## src/rtl/cpu_control_fsm.sv

```systemverilog
// Multi-cycle control sequencer for the single-datapath CPU.
// Decodes one instruction at a time and drives every datapath select/strobe.
module cpu_control_fsm #(
    parameter bit IN_EDGE = 1'b1
) (
    input  logic        clk,
    input  logic        reset,
    input  logic [31:0] inst,
    input  logic        zero,
    input  logic        of,
    input  logic        enter,
    output logic        halt,
    output logic        sreg,
    output logic        smux5,
    output logic [1:0]  smux16,
    output logic        smux32,
    output logic [2:0]  smuxPC,
    output logic [3:0]  salu,
    output logic        smem,
    output logic        sdisplay,
    output logic        smemtoreg,
    output logic        waiting_in,
    output logic        err,
    output logic [2:0]  state
);

    typedef enum logic [2:0] {
        FETCH   = 3'd0,
        DECODE  = 3'd1,
        EXEC    = 3'd2,
        MEM     = 3'd3,
        WAIT_IN = 3'd4,
        COMMIT  = 3'd5,
        HALTED  = 3'd6
    } state_t;

    typedef struct packed {
        logic       smux5;
        logic [1:0] smux16;
        logic       smux32;
        logic [2:0] smuxpc;
        logic [3:0] salu;
        logic       m2r;
    } sel_t;

    localparam logic [5:0] OP_R    = 6'b000000;
    localparam logic [5:0] OP_ADDI = 6'b001000;
    localparam logic [5:0] OP_ANDI = 6'b001100;
    localparam logic [5:0] OP_ORI  = 6'b001101;
    localparam logic [5:0] OP_SLTI = 6'b001010;
    localparam logic [5:0] OP_LW   = 6'b100011;
    localparam logic [5:0] OP_SW   = 6'b101011;
    localparam logic [5:0] OP_BEQ  = 6'b000100;
    localparam logic [5:0] OP_BNE  = 6'b000101;
    localparam logic [5:0] OP_J    = 6'b000010;
    localparam logic [5:0] OP_IN   = 6'b011110;
    localparam logic [5:0] OP_OUT  = 6'b011111;
    localparam logic [5:0] OP_HLT  = 6'b111111;

    localparam logic [5:0] F_ADD = 6'b100000;
    localparam logic [5:0] F_SUB = 6'b100010;
    localparam logic [5:0] F_AND = 6'b100100;
    localparam logic [5:0] F_OR  = 6'b100101;
    localparam logic [5:0] F_XOR = 6'b100110;
    localparam logic [5:0] F_NOR = 6'b100111;
    localparam logic [5:0] F_SLT = 6'b101010;
    localparam logic [5:0] F_SLL = 6'b000000;
    localparam logic [5:0] F_SRL = 6'b000010;
    localparam logic [5:0] F_JR  = 6'b001000;

    localparam logic [3:0] ALU_ADD  = 4'b0000;
    localparam logic [3:0] ALU_SUB  = 4'b0001;
    localparam logic [3:0] ALU_AND  = 4'b0010;
    localparam logic [3:0] ALU_OR   = 4'b0011;
    localparam logic [3:0] ALU_XOR  = 4'b0100;
    localparam logic [3:0] ALU_NOR  = 4'b0101;
    localparam logic [3:0] ALU_SLT  = 4'b0110;
    localparam logic [3:0] ALU_SLL  = 4'b0111;
    localparam logic [3:0] ALU_SRL  = 4'b1000;
    localparam logic [3:0] ALU_PASS = 4'b1001;

    state_t     cur;
    sel_t       sel;
    sel_t       d_sel;
    logic [5:0] op;
    logic [5:0] fn;
    logic       d_legal;
    logic       d_write;
    logic       d_ovf;
    logic       d_lw;
    logic       d_sw;
    logic       d_in;
    logic       d_out;
    logic       d_hlt;
    logic       k_write;
    logic       k_ovf;
    logic       k_lw;
    logic       k_in;
    logic       k_hlt;
    logic       enter_q;
    logic       in_done;
    logic       go_commit;
    logic       ovf_hit;
    logic       unused;

    assign op     = inst[31:26];
    assign fn     = inst[5:0];
    assign unused = ^{zero, inst[25:6]};

    assign state      = cur;
    assign waiting_in = (cur == WAIT_IN);
    assign smux5      = sel.smux5;
    assign smux16     = sel.smux16;
    assign smux32     = sel.smux32;
    assign smuxPC     = sel.smuxpc;
    assign salu       = sel.salu;
    assign smemtoreg  = sel.m2r;

    // Input completion: a fresh press, or simply the button level.
    assign in_done = IN_EDGE ? (enter & ~enter_q) : enter;

    // Overflow only aborts the write of the signed-add/sub family.
    assign ovf_hit = k_ovf & of;

    // Every path that ends the execute phase converges on COMMIT.
    always_comb begin
        go_commit = 1'b0;
        case (cur)
            EXEC:    go_commit = ~k_lw & ~k_in & ~k_hlt;
            MEM:     go_commit = 1'b1;
            WAIT_IN: go_commit = in_done;
            default: go_commit = 1'b0;
        endcase
    end

    // Opcode/funct decode into select bundle and instruction class.
    always_comb begin
        d_sel   = '0;
        d_legal = 1'b0;
        d_write = 1'b0;
        d_ovf   = 1'b0;
        d_lw    = 1'b0;
        d_sw    = 1'b0;
        d_in    = 1'b0;
        d_out   = 1'b0;
        d_hlt   = 1'b0;
        unique case (op)
            OP_R: begin
                d_legal = 1'b1;
                d_write = 1'b1;
                unique case (fn)
                    F_ADD: begin
                        d_sel.salu = ALU_ADD;
                        d_ovf      = 1'b1;
                    end
                    F_SUB: begin
                        d_sel.salu = ALU_SUB;
                        d_ovf      = 1'b1;
                    end
                    F_AND: d_sel.salu = ALU_AND;
                    F_OR:  d_sel.salu = ALU_OR;
                    F_XOR: d_sel.salu = ALU_XOR;
                    F_NOR: d_sel.salu = ALU_NOR;
                    F_SLT: d_sel.salu = ALU_SLT;
                    F_SLL: d_sel.salu = ALU_SLL;
                    F_SRL: d_sel.salu = ALU_SRL;
                    F_JR: begin
                        d_write      = 1'b0;
                        d_sel.smuxpc = 3'b100;
                    end
                    default: begin
                        d_legal = 1'b0;
                        d_write = 1'b0;
                    end
                endcase
            end
            OP_ADDI, OP_ANDI, OP_ORI, OP_SLTI: begin
                d_legal      = 1'b1;
                d_write      = 1'b1;
                d_sel.smux5  = 1'b1;
                d_sel.smux32 = 1'b1;
                if (op == OP_ADDI) begin
                    d_sel.salu = ALU_ADD;
                    d_ovf      = 1'b1;
                end else if (op == OP_ANDI) begin
                    d_sel.salu = ALU_AND;
                end else if (op == OP_ORI) begin
                    d_sel.salu = ALU_OR;
                end else begin
                    d_sel.salu = ALU_SLT;
                end
            end
            OP_LW: begin
                d_legal      = 1'b1;
                d_write      = 1'b1;
                d_lw         = 1'b1;
                d_sel.smux5  = 1'b1;
                d_sel.smux32 = 1'b1;
                d_sel.salu   = ALU_ADD;
                d_sel.m2r    = 1'b1;
            end
            OP_SW: begin
                d_legal      = 1'b1;
                d_sw         = 1'b1;
                d_sel.smux5  = 1'b1;
                d_sel.smux32 = 1'b1;
                d_sel.salu   = ALU_ADD;
            end
            OP_BEQ, OP_BNE: begin
                d_legal      = 1'b1;
                d_sel.salu   = ALU_SUB;
                d_sel.smuxpc = (op == OP_BEQ) ? 3'b001 : 3'b010;
            end
            OP_J: begin
                d_legal      = 1'b1;
                d_sel.smuxpc = 3'b011;
            end
            OP_IN: begin
                d_legal      = 1'b1;
                d_write      = 1'b1;
                d_in         = 1'b1;
                d_sel.smux5  = 1'b1;
                d_sel.smux16 = 2'b01;
                d_sel.smux32 = 1'b1;
                d_sel.salu   = ALU_PASS;
            end
            OP_OUT: begin
                d_legal = 1'b1;
                d_out   = 1'b1;
            end
            OP_HLT: begin
                d_legal = 1'b1;
                d_hlt   = 1'b1;
            end
            default: d_legal = 1'b0;
        endcase
    end

    // Sequencer: state, sticky error, registered selects and strobes.
    always_ff @(posedge clk) begin
        if (reset) begin
            cur      <= FETCH;
            err      <= 1'b0;
            halt     <= 1'b1;
            sreg     <= 1'b0;
            smem     <= 1'b0;
            sdisplay <= 1'b0;
            sel      <= '0;
            k_write  <= 1'b0;
            k_ovf    <= 1'b0;
            k_lw     <= 1'b0;
            k_in     <= 1'b0;
            k_hlt    <= 1'b0;
            enter_q  <= 1'b0;
        end else begin
            enter_q  <= enter;
            halt     <= 1'b1;
            sreg     <= 1'b0;
            smem     <= 1'b0;
            sdisplay <= 1'b0;
            if (go_commit) begin
                cur  <= COMMIT;
                halt <= 1'b0;
                if (ovf_hit) begin
                    err <= 1'b1;
                end else begin
                    sreg <= k_write;
                end
            end else begin
                case (cur)
                    FETCH: cur <= DECODE;
                    DECODE: begin
                        if (!d_legal) begin
                            cur <= HALTED;
                            err <= 1'b1;
                        end else begin
                            cur      <= EXEC;
                            sel      <= d_sel;
                            k_write  <= d_write;
                            k_ovf    <= d_ovf;
                            k_lw     <= d_lw;
                            k_in     <= d_in;
                            k_hlt    <= d_hlt;
                            smem     <= d_sw;
                            sdisplay <= d_out;
                        end
                    end
                    EXEC: begin
                        if (k_lw) begin
                            cur <= MEM;
                        end else if (k_in) begin
                            cur <= WAIT_IN;
                        end else begin
                            cur <= HALTED;
                            sel <= '0;
                        end
                    end
                    COMMIT: begin
                        cur <= err ? HALTED : FETCH;
                        sel <= '0;
                    end
                    default: cur <= cur;
                endcase
            end
        end
    end

endmodule

```

## config.mk

```make
export PLATFORM = asap7
export DESIGN_NAME = cpu_control_fsm
export DESIGN_NICKNAME = d
export VERILOG_FILES = /design/src/rtl/cpu_control_fsm.sv
export SDC_FILE = /design/constraint.sdc
export NUM_CORES = 1
export LEC_CHECK = 0
export BUFFER_PORTS_ARGS = -buffer_cell BUFx4_ASAP7_75t_R
export CAP_MARGIN = 10
export CORE_UTILIZATION = 55
export CORNER = BC
export CTS_BUF_LIST = BUFx4_ASAP7_75t_R BUFx8_ASAP7_75t_R BUFx16f_ASAP7_75t_R
export DETAILED_ROUTE_END_ITERATION = 8
export GPL_ROUTABILITY_DRIVEN = 0
export PLACE_DENSITY = 0.86
export SLEW_MARGIN = 20
export SYNTH_ARGS = -nofsm -noshare
export SYNTH_HDL_FRONTEND = slang
export SYNTH_SLANG_ARGS = --single-unit
```

## constraint.sdc

```tcl
# times in ps, capacitances in fF
create_clock -name clk -period 460 [get_ports clk]
set_input_delay 92 -clock clk [delete_from_list [all_inputs] [get_ports clk]]
set_output_delay 92 -clock clk [all_outputs]
set_load 5 [all_outputs]
```

Word-level counts from Yosys, hierarchy flattened
Cells that the tools add are included.
- eq/ne operators: 31
- mux-type cells: 38
- bitwise operators: 11
- reduce and logical (&&, ||, !) cells: 21
- operators by type and width (kind ; number):
    6-bit equality test, second input constant ; 10
    12-bit 2-to-1 mux ; 3
    12-bit case mux with 3 select lines ; 1
    4-bit case mux with 8 select lines ; 1
    6-bit by 4-bit equality test with 1-bit output, second input constant ; 5
    3-bit 2-to-1 mux ; 6
    1-bit 2-to-1 mux ; 16
    4-bit case mux with 4 select lines ; 1
    6-bit by 2-bit equality test with 1-bit output, second input constant ; 2
    6-bit by 3-bit equality test with 1-bit output, second input constant ; 2
    6-bit by 5-bit equality test with 1-bit output, second input constant ; 2
    6-bit zero test ; 2
    3-bit case mux with 4 select lines ; 1
    12-bit OR reduction ; 1
    10-bit OR reduction ; 1
    3-bit case mux with 3 select lines ; 1
    9-bit OR reduction ; 1
    4-bit 2-to-1 mux ; 2
    4-bit OR reduction ; 2
    1-bit NOT ; 7
    7-bit OR reduction ; 1
    3-bit by 2-bit equality test with 1-bit output, second input constant ; 2
    3-bit equality test, second input constant ; 2
    2-bit != test, second input constant ; 3
    16 further kinds ; 26
- bits in registers: 26
- bits of input ports: 37
- output and inout port bits: 21
- logic and storage cells: 120

Logic depth before layout (Yosys ltp)
Gate-level depths: netlist (run 1).
- word-level depth: 7
- mapped depth: 8
- depth with buffers taken out: 7

Least setup slack after synthesis (run 1)
OpenSTA, ideal clock, no wires.
- kind: input to register
- start point: in inst[29]
- end point: reg sel (netlist bit smemtoreg)
- setup time: 15.0 ps
- data arrival time: 269.2 ps
- data required time: 445.0 ps
- setup slack: 175.9 ps
- cell stages on the path: 8
- path buffers: 1
- cell sequence: OR3x1 > OR5x1 > BUFx6f > AO21x1 > AND4x2 > NAND3x1 > AND5x1 > OR2x2
- longest elaborated chain between the ends: 5
- elaborated cells on any way between the ends: 20
- those cells by class: eq/ne (13); mux (4); reduce/logical (3)
- ends and longest elaborated chain (item ; line ; source):
    from (decl) ; 8 ; input logic [31:0] inst,
    6-bit by 4-bit equality test with 1-bit output (tied with other cells) ; 147 ; unique case (op)
    12-bit OR reduction (no source line) ; n/a ;
    1-bit case mux with 2 select lines ; 147 ;
    2-bit != test (no source line) ; n/a ;
    5-bit AND reduction (no source line) ; n/a ;
    to (signal assigned) ; 278 ; sel <= d_sel;
    to (decl) ; 83 ; sel_t sel;
Several ways; a longest one is shown, not always the timed one. The select of a mux whose other input is x is not followed.
A chain may end at the register's enable or synchronous reset.

Worst setup path in the final report (run 1)
- start point: in inst[31]
- end point: reg sel (netlist bit smemtoreg)
The elaborated chain is that of the path after synthesis.

==> results of run 1 <==
per-stage QoR:
step | total power (W) | std cells
after floorplan | 0.000248 | 197
after global placement | 0.000282 | 270
after detailed placement | 0.000283 | 270
after CTS | 0.000330 | 274
after global routing | 0.000339 | 274
final | 0.000330 | 274
layer usage:
| layer | up-vias | share of wire [%] | GRT usage [%] |
|---|---|---|---|
| M3 | 108 | 47 | 15.2 |
| M6 | 0 | 0 | 0 |
| M1 | 734 | - | - |
| M2 | 969 | 38 | 17.4 |
| M5 | 0 | 4.4 | 3.24 |
| M4 | 17 | 9.7 | 2.30 |
| M7 | - | 0 | 0 |
area by class of cell:
| cell class | count | area [um2] | share of cell area [%] |
|---|---|---|---|
| Tie cell | 1 | 0.0437 | 0.163 |
| Inverter | 37 | 1.62 | 6.02 |
| Sequential cell | 24 | 7.00 | 26.0 |
| Clock buffer | 4 | 0.481 | 1.79 |
| Timing Repair Buffer | 35 | 3.57 | 13.3 |
| Tap cell | 46 | 1.34 | 4.99 |
| Multi-Input combinational cell | 127 | 12.8 | 47.7 |
power by group through the flow:
stage	Sequential, W	Clock [W]	Combinational (W)
6_report	0.000111	0.0000501	0.000169
5_1_grt	0.000112	0.0000519	0.000175
4_1_cts	0.000111	0.0000498	0.000169
3_5_place_dp	0.000114	0	0.000169
3_3_place_gp	0.000114	0	0.000168
2_1_floorplan	0.000107	0	0.000140
logic make-up (layout without fill, tap and decap cells):
family	after synthesis	in the layout
other	1	1
buffers and inverters	45	76
DFF	24	24
and+or+nand+nor	76	76
AOI/OAI and AO/OA	49	49
xor gates and xnor gates	2	2
placed cells by master (no fill, tap or decap), drive strengths merged:
cell,Yosys,routed
AND2,8,8
AND3,14,14
AND4,5,5
AND5,3,3
AO21,18,18
AO221,2,2
AO31,1,1
AO32,3,3
AOI21,10,10
BUF,8,39
DFFHQN,24,24
INV,37,37
NAND2,11,11
NAND3,1,1
NOR2,7,7
NOR3,1,1
OA21,7,7
OA211,3,3
OA22,1,1
OAI21,3,3
OAI22,1,1
OR2,7,7
OR3,12,12
OR4,4,4
OR5,3,3
TIELO,1,1
XNOR2,1,1
XOR2,1,1
worst max path at each step:
stage                   from  slack [ps]         to  cells past startpoint
floorplan           inst[29]         176  smemtoreg                      8
global placement    inst[31]         137  smemtoreg                      8
detailed placement  inst[31]         137  smemtoreg                      8
CTS                 inst[31]         185  smemtoreg                      8
global route        inst[31]         180  smemtoreg                      8
finish              inst[31]         183  smemtoreg                      8
worst min-delay path, stage by stage (launching register included):
cell,delay [ps]
DFFHQNx1,36
INVx1,7
OA21x2,17
==> impl_metrics.csv, run 1 <==
group,metric,value,unit
power,p_leak,17.4,nW
critical_path,crit_chain,"BUFx4 > OR3x1 > OR5x1 > AO21x1 > AND4x2 > NAND3x1 > AND5x1 > OR2x2",
critical_path,critPathSlowestCell,"OR5x1",
min_path,holdCritStartpoint,"salu[3]",
synth,synth.most_common_cell,"INVx1",
cts,cts_hold_buffers,0,
timing,rsz0062_at_grt,"no",
cts,cts_sinks,24,
drt,drt_iter0_markers,34,
min_path,min_path_type,"reg -> reg",
finish,utilization,68.5,%
timing,hold_viol,0,
drt,drcViolationCount,0,
cts,h-tree-depth,1,
timing,final.setup.tns,0,ps
drt,m3_length,196,um
cts,postCtsSetupBuffers,0,
power,power_switching,0.000132,W
synth,syn_avg_cell_area,0.112,um2
critical_path,path_buf_inv,1,
synth,synth_common_cells,"INVx1 (37), DFFHQNx1 (24), AO21x1 (17), AND3x1 (14), OR3x1 (12)",
synth,synthCells,197,
drt,drt-pass1-iter-count,2,
timing,setup_violations,0,
synth,post-synth-top-area-cell,"DFFHQNx1",
finish,final_nets,266,
timing,max_freq,3610,MHz
synth,ys_seq_area_share,31.6,%
drt,drt-m2-wl,157,um
drt,wl,413,um
synth,synth_comb_area_leader,"simple AND/OR/NAND/NOR gates",
min_path,whs_endpoint,"salu[3]",
die,fp-row-count,23,
critical_path,r2r-start,"state[2]",
synth,synth_area_leaders,"DFFHQNx1 (32%), INVx1 (7.3%), AO21x1 (6.7%), AND3x1 (5.5%), AOI21x1 (5.3%)",
timing,clock_skew,1.95,ps
synth,synth_compound_area_share,24.1,%
finish,diodes,0,
drt,num_vias,1828,
die,core-area,39.2,um2
critical_path,end_kind,"flop",
timing,tightest_slew,74.0,ps
power,p_per_area,12300,nW/um2
synth,ys.flop_type,"DFFHQNx1",
min_path,whs_path_depth,2,
power,p_seq_share,33.6,%
synth,synth_top_area_share,31.6,%
timing,post-route-period-util,60.1,%
die,die_area,69.6,um2
drt,wl_m4,40,um
critical_path,reg2reg_slack,233,ps
cts,post_cts_resized,0,
synth,yosys_warnings,1,
power,p_comb_share,51.2,%
critical_path,slowest_delay,55,ps
place,port-buffer-count,35,
critical_path,worst-r2r-cell-count,7,
critical_path,critPathLaunchType,"input pin",
drt,avgViaCountPerCell,6.67,
critical_path,crit_required,493,ps
drt,detail_route.wl_per_cell,1.51,um
grt,grt.overflow.total,0,
place,dp_slack,137,ps
power,peakVddDrop,0.00433,V
die,dieHeight,8.35,um
timing,relSlewSlack,76.9,%
synth,async_flop_share,0,%
place,dp_hpwl,329,um
die,ios,58,
cts,cts_buffer_depth,2,
die,die_w,8.35,um
finish,drive_gt1_share,30.7,%
timing,hold-worst-slack,46.5,ps
synth,synthDistinctLibCells,32,
synth,synth.cell_area,22.1,um2
critical_path,crit_type,"in -> reg",
place,place_area,26.4,um2
cts,cts-root-buf,"BUFx4",
finish,area_growth_syn_to_layout,21.4,%
critical_path,cp_max_fo,8,
drt,antenna_left,0,
cts,cts.clk_slew.worst_paths,20,ps
synth,synthXorXnorAreaFrac,1.45,%
synth,syn_nets,234,
die,initial_utilization,56.4,%
timing,fin_ws,183,ps
grt,grt_usage,7.80,%
finish,largest_reg_flops,4,
cts,cts_tree,"done",
cts,cts_buffers,3,
grt,grt_max_degree,16,
timing,post-route-min-period,277,ps
power,switching_share,40.2,%
synth,yosys_register_bits,24,
finish,stdcell_area,26.9,um2
critical_path,arrival,310,ps
timing,slew_viol_final,0,
run_status,status,"finished, final reports clean",
power,power_frac_clock,15.2,%
power,p_int,0.000197,W
flow_run,maxCapViolCount,0,
critical_path,path_delay_family,"simple AND/OR/NAND/NOR gates",
grt,grt_pass1_wl,703,um
synth,synth_fa_ha_area_share,0,%
cts,insertion_delay,40,ps
synth,synthSimpleGateAreaFrac,32.4,%
finish,fillers,222,
grt,grt_pass1_vias,1659,
critical_path,timing.rr.end,"salu[3]",
(Power assumes the default switching activity.)
==> inputs of run 2 (changes only) <==
--- a/config.mk
+++ b/config.mk
@@ -5,14 +5,15 @@
 export SDC_FILE = /design/constraint.sdc
 export NUM_CORES = 1
 export LEC_CHECK = 0
+export ABC_AREA = 1
 export BUFFER_PORTS_ARGS = -buffer_cell BUFx4_ASAP7_75t_R
 export CAP_MARGIN = 10
-export CORE_UTILIZATION = 55
+export CORE_UTILIZATION = 54
 export CORNER = BC
 export CTS_BUF_LIST = BUFx4_ASAP7_75t_R BUFx8_ASAP7_75t_R BUFx16f_ASAP7_75t_R
 export DETAILED_ROUTE_END_ITERATION = 8
 export GPL_ROUTABILITY_DRIVEN = 0
-export PLACE_DENSITY = 0.86
+export PLACE_DENSITY = 0.82
 export SLEW_MARGIN = 20
 export SYNTH_ARGS = -nofsm -noshare
 export SYNTH_HDL_FRONTEND = slang
==> constraint.sdc (replaced) <==
# times in ps, capacitances in fF
create_clock -name clk -period 285 [get_ports clk]
set_input_delay 57 -clock clk [delete_from_list [all_inputs] [get_ports clk]]
set_output_delay 57 -clock clk [all_outputs]
set_load 5 [all_outputs]
==> run 2 against run 1 <==
Compared with the run above: final cell count rose by 17%; area after synthesis rose by 23%; non-clock buffer count rose by 2; routed wire length fell by 1.7%; register-to-register slack got worse by 150 ps; sequential power rose by 56%.
==> impl_metrics.csv, run 2 <==
group,metric,value,unit
run_status,status,"finished, final reports clean",
finish,largest_reg_flops,4,
drt,num_vias,1862,
synth,post-synth-top-area-cell,"DFFHQNx1",
drt,avgViaCountPerCell,5.82,
synth,synth_top_area_share,25.8,%
cts,cts-root-buf,"BUFx4",
critical_path,cp_max_fo,6,
synth,yosys_register_bits,24,
timing,final.setup.tns,0,ps
synth,synth_area_leaders,"DFFHQNx1 (26%), AOI21x1 (9.5%), OAI21x1 (8.6%), NAND2x1 (7.1%), NOR2x1 (6.8%)",
finish,diodes,0,
power,p_per_area,16700,nW/um2
synth,ys_seq_area_share,25.8,%
drt,drt_iter0_markers,16,
place,dp_hpwl,361,um
cts,insertion_delay,40,ps
cts,post_cts_resized,0,
place,place_inst,316,
critical_path,crit_chain,"INVx3 > AND3x4 > BUFx4",
finish,stdcell_count,320,
synth,synth.cell_area,27.1,um2
cts,cts_sinks,24,
place,port-buffer-count,35,
finish,drive_gt1_share,31.1,%
timing,slew_viol_final,0,
die,ios,58,
finish,final_nets,308,
synth,syn_nets,272,
critical_path,crit_type,"reg -> out",
finish,fillers,285,
cts,cts_tree,"done",
cts,h-tree-depth,1,
timing,clock_skew,2.41,ps
power,p_leak,20.5,nW
synth,synth_common_cells,"INVx1 (38), DFFHQNx1 (24), AOI21x1 (22), NAND2x1 (22), NOR2x1 (21)",
min_path,min_path_type,"in -> reg",
timing,max_freq,4770,MHz
critical_path,crit_required,228,ps
cts,postCtsSetupBuffers,0,
drt,drcViolationCount,0,
power,peakVddDrop,0.00339,V
drt,drt-pass1-iter-count,2,
critical_path,critPathLaunchType,"flop",
timing,rsz0062_at_grt,"no",
critical_path,slowest_delay,52,ps
timing,hold-worst-slack,32.8,ps
finish,regArea,7.00,um2
drt,wl,406,um
cts,cts_buffer_depth,2,
drt,antenna_left,0,
timing,setup_violations,0,
finish,final_cell_mix,"INVx1 (38), BUFx4 (38), DFFHQNx1 (24)",
grt,grt_max_degree,19,
die,die_w,9.09,um
timing,relSlewSlack,77.3,%
cts,cts.clk_slew.worst_paths,20,ps
grt,grt_pass1_vias,1774,
die,fp-row-count,25,
drt,detail_route.wl_per_cell,1.27,um
finish,multi_input_area,17.3,um2
synth,ys.flop_type,"DFFHQNx1",
timing,post-route-period-util,73.6,%
synth,yosys_warnings,1,
synth,syn_avg_cell_area,0.115,um2
flow_run,maxCapViolCount,0,
timing,post-route-min-period,210,ps
synth,synthDistinctLibCells,31,
die,die_area,82.6,um2
synth,async_flop_share,0,%
critical_path,arrival,153,ps
finish,area_growth_syn_to_layout,18.9,%
grt,grt_pass1_wl,725,um
die,dieHeight,9.09,um
place,place_area,31.9,um2
critical_path,critPathSlowestCell,"DFFHQNx1",
cts,cts_buffers,3,
die,core-area,47.4,um2
grt,grt.overflow.total,0,
die,initial_utilization,57.3,%
cts,cts_hold_buffers,0,
finish,stdcell_area,32.3,um2
critical_path,end_kind,"primary output",
synth,synthCells,235,
timing,tightest_slew,72.7,ps
synth,synth.most_common_cell,"INVx1",
timing,hold_viol,0,
grt,grt_usage,6.71,%
[run 2: metrics by stage]
step | power (W) | utilization (%) | setup WS (ps)
finish | 0.000540 | 68.1 | 75.2
global route | 0.000558 | 68.1 | 69.1
CTS | 0.000543 | 68.1 | 76.4
detailed placement | 0.000479 | 67.3 | 34.5
global placement | 0.000478 | 67.3 | 35.7
floorplan | 0.000421 | - | 67.2
[run 2: logic make-up (layout without fill, tap and decap cells)]
family,after synthesis,count (layout),share of synthesized area [%]
AO/OA/AOI/OAI,59,59,25.3
buffers and inverters,55,90,10.4
flip-flops,24,24,25.8
other,1,1,0.161
AND/OR/NAND/NOR,96,96,38.3
[run 2: path summary, 6_finish.rpt]
| kind | slack (ps) | depth (start not counted) | from | endpoint |
|---|---|---|---|---|
| max | 75 | 3 | state[2] | waiting_in |
| min | 33 | 2 | enter | enter_q |
| max reg2reg | 78 | 8 | state[2] | salu[3] |
| min reg2reg | 36 | 1 | k_hlt | k_hlt |
[run 2: cell type report]
type / instances / share of cell area [%]
multi-input cells: 155 / 53.5
clock inverters: 1 / 0.226
repair buffers: 37 / 11.6
clock buffers: 3 / 0.949
flip-flops and latches: 24 / 21.7
tie cells: 1 / 0.136
well taps: 50 / 4.52
inverters: 49 / 7.37
[run 2: per-layer routing]
| layer | wire length, um | track usage [%] | up-vias |
|---|---|---|---|
| M5 | 13 | 2.44 | 0 |
| M7 | 0 | 0 | - |
| M2 | 168 | 15.4 | 958 |
| M4 | 25 | 1.29 | 19 |
| M6 | 0 | 0 | 0 |
| M3 | 199 | 13.4 | 65 |
| M1 | - | - | 820 |
[run 2: worst max-delay path, delay by kind of cell (launching register included)]
family,cells,cell delay (ps)
flip-flops,1,52
AND/OR/NAND/NOR,1,22
buffers and inverters,2,37
[run 2: where the power goes]
group           total, W  internal (W)  switching, W
combinational   0.000299      0.000106      0.000193
clock          0.0000681     0.0000274     0.0000408
sequential      0.000173      0.000154     0.0000187
==> inputs of run 3 (changes only) <==
--- a/config.mk
+++ b/config.mk
@@ -8,12 +8,12 @@
 export ABC_AREA = 1
 export BUFFER_PORTS_ARGS = -buffer_cell BUFx4_ASAP7_75t_R
 export CAP_MARGIN = 10
-export CORE_UTILIZATION = 54
+export CORE_UTILIZATION = 49
 export CORNER = BC
 export CTS_BUF_LIST = BUFx4_ASAP7_75t_R BUFx8_ASAP7_75t_R BUFx16f_ASAP7_75t_R
 export DETAILED_ROUTE_END_ITERATION = 8
 export GPL_ROUTABILITY_DRIVEN = 0
-export PLACE_DENSITY = 0.82
+export PLACE_DENSITY = 0.79
 export SLEW_MARGIN = 20
 export SYNTH_ARGS = -nofsm -noshare
 export SYNTH_HDL_FRONTEND = slang
==> constraint.sdc (replaced) <==
# times in ps, capacitances in fF
create_clock -name clk -period 170 [get_ports clk]
set_input_delay 34 -clock clk [delete_from_list [all_inputs] [get_ports clk]]
set_output_delay 34 -clock clk [all_outputs]
set_load 5 [all_outputs]
==> run 3 against run 2 <==
Compared with the run above: the flow now finishes with violations (setup timing); flip-flop and latch count unchanged; critical path depth grew 6; combinational power rose to 2.6 times the previous value; global-route usage rose by 0.20 points; clock skew shrank 0.48 ps; worst hold slack worse by 23 ps; via count is 11% higher; cell area rose by 17%; largest cell class unchanged.
==> impl_metrics.csv, run 3 (synthesis gave the netlist of run 2 again) <==
group,metric,value,unit
cts,h-tree-depth,1,
drt,avgViaCountPerCell,5.58,
critical_path,crit_type,"reg -> reg",
critical_path,reg2reg_slack,-12,ps
cts,insertion_delay,40,ps
drt,num_vias,2072,
drt,drcViolationCount,0,
critical_path,cp-endpoint,"salu[1]",
power,p_leak,26.7,nW
die,core-area,53.9,um2
timing,post-route-period-util,107,%
timing,setup_violations,14,
critical_path,critical_path.most_common_cell,"AOI21x1",
drt,antenna_left,0,
finish,final_nets,355,
grt,grt_pass1_vias,2013,
finish,diodes,0,
run_status,status,"finished with violations",
min_path,min_path_type,"in -> reg",
drt,drt_iter0_markers,13,
place,port-buffer-count,35,
die,ios,58,
critical_path,end_kind,"flop",
power,p_per_area,30900,nW/um2
finish,layout_commonest_cell,"BUFx3",
die,dieHeight,9.44,um
drt,drt-pass1-iter-count,4,
critical_path,crit_chain,"INVx2 > BUFx6f > NOR2x2 > AO21x1 > NAND3x1 > AOI21x1 > BUFx3 > NAND2x1 > AOI21x1",
critical_path,arrival,222,ps
critical_path,timing.rr.end,"salu[1]",
cts,cts_sinks,24,
die,fp-row-count,27,
finish,final_cell_mix,"BUFx3 (40), INVx1 (36), BUFx4 (36)",
critical_path,slowest_delay,48,ps
finish,area_growth_syn_to_layout,39.2,%
critical_path,cp_max_fo,5,
critical_path,cp-startpoint,"state[1]",
finish,fillers,272,
cts,cts.clk_slew.worst_paths,20,ps
die,die_w,9.44,um
timing,hold_viol,0,
grt,grt_pass1_wl,813,um
cts,cts-root-buf,"BUFx4",
place,dp_hpwl,409,um
place,place_area,35.7,um2
flow_run,maxCapViolCount,0,
run_status,violations,"setup timing",
timing,max_freq,5500,MHz
drt,detail_route.wl_per_cell,1.27,um
timing,rsz0062_at_grt,"yes",
timing,tightest_slew,51.0,ps
die,die_area,89.1,um2
place,dp_slack,-47.8,ps
timing,slew_viol_final,0,
power,peakVddDrop,0.00799,V
timing,post-route-min-period,182,ps
grt,grt_max_degree,15,
timing,fin_ws,-11.7,ps
critical_path,crit_required,210,ps
critical_path,critPathLaunchType,"flop",
cts,cts_tree,"done",
critical_path,worst-r2r-cell-count,9,
critical_path,critPathSlowestCell,"DFFHQNx1",
grt,grt_usage,6.91,%
cts,cts_hold_buffers,0,
finish,drive_gt1_share,44.8,%
cts,cts_buffers,3,
die,initial_utilization,50.3,%
drt,wl,472,um
power,p_total,0.00117,W
critical_path,r2r-start,"state[1]",
cts,cts_buffer_depth,2,
finish,largest_reg_flops,4,
timing,relSlewSlack,84.1,%
finish,stdcell_area,37.8,um2
grt,grt.overflow.total,0,
timing,clock_skew,1.93,ps
-- run 3: changes by cell type in the layout (fill, tap and decap cells not counted), sizes merged --
cell / previous run / this run
BUF: 40 / 87
-- run 3: how the worst min path moves through the flow --
stage,end,cells past startpoint,startpoint
2_1_floorplan,k_hlt,1,k_hlt
3_3_place_gp,err,1,err
3_5_place_dp,err,1,err
4_1_cts,enter_q,2,enter
5_1_grt,enter_q,2,enter
6_report,enter_q,2,enter
-- run 3: critical path, delay by kind of cell, from the launching register on --
kind	cells	cell delay, ps
flops	1	48
simple gates	3	40
buf+inv	3	49
compound gates	3	42
-- run 3: per-layer routing --
metal	part of all wire, %	GRT usage, %	routed length [um]
M4	6.1	1.62	29
M2	39	14.5	183
M7	0	0	0
M6	0	0	0
M3	52	15.1	247
M5	2.3	2.03	11
-- run 3: repair_timing --
item                                    4_1_cts  5_1_grt
endpoints found under the setup margin       18       21
gates resized for setup                      18        5
endpoints found under the hold margin         0        0
pin swaps                                     1        3
setup buffers                                 3        3
cloned                                        0        1
-- run 3: report_power, final --
group,internal (W),total (W),switching [W]
clock network,0.0000459,0.000114,0.0000682
registers,0.000260,0.000284,0.0000245
logic,0.000370,0.000768,0.000398
total,0.000676,0.00117,0.000490
-- run 3: area by class of cell --
class / count / area, um2 / share of cell area (%)
Multi-Input combinational cell: 155 / 17.9 / 47.3
Timing Repair Buffer: 84 / 8.47 / 22.4
Sequential cell: 24 / 7.01 / 18.6
Inverter: 49 / 2.42 / 6.41
Tap cell: 54 / 1.57 / 4.17
Clock buffer: 3 / 0.306 / 0.811
Clock inverter: 1 / 0.0729 / 0.193
Tie cell: 1 / 0.0437 / 0.116
-- run 3: stage by stage --
| stage | util, % | hold WS, ps | TNS, ps | std cells |
|---|---|---|---|---|
| floorplan | - | 34.4 | -573 | 235 |
| global route | 70.0 | 9.90 | -190 | 371 |
| CTS | 68.9 | 10.6 | -93.3 | 367 |
| global placement | 66.2 | 36.3 | -735 | 360 |
| finish | 70.0 | 10.2 | -114 | 371 |
| detailed placement | 66.2 | 36.4 | -786 | 360 |
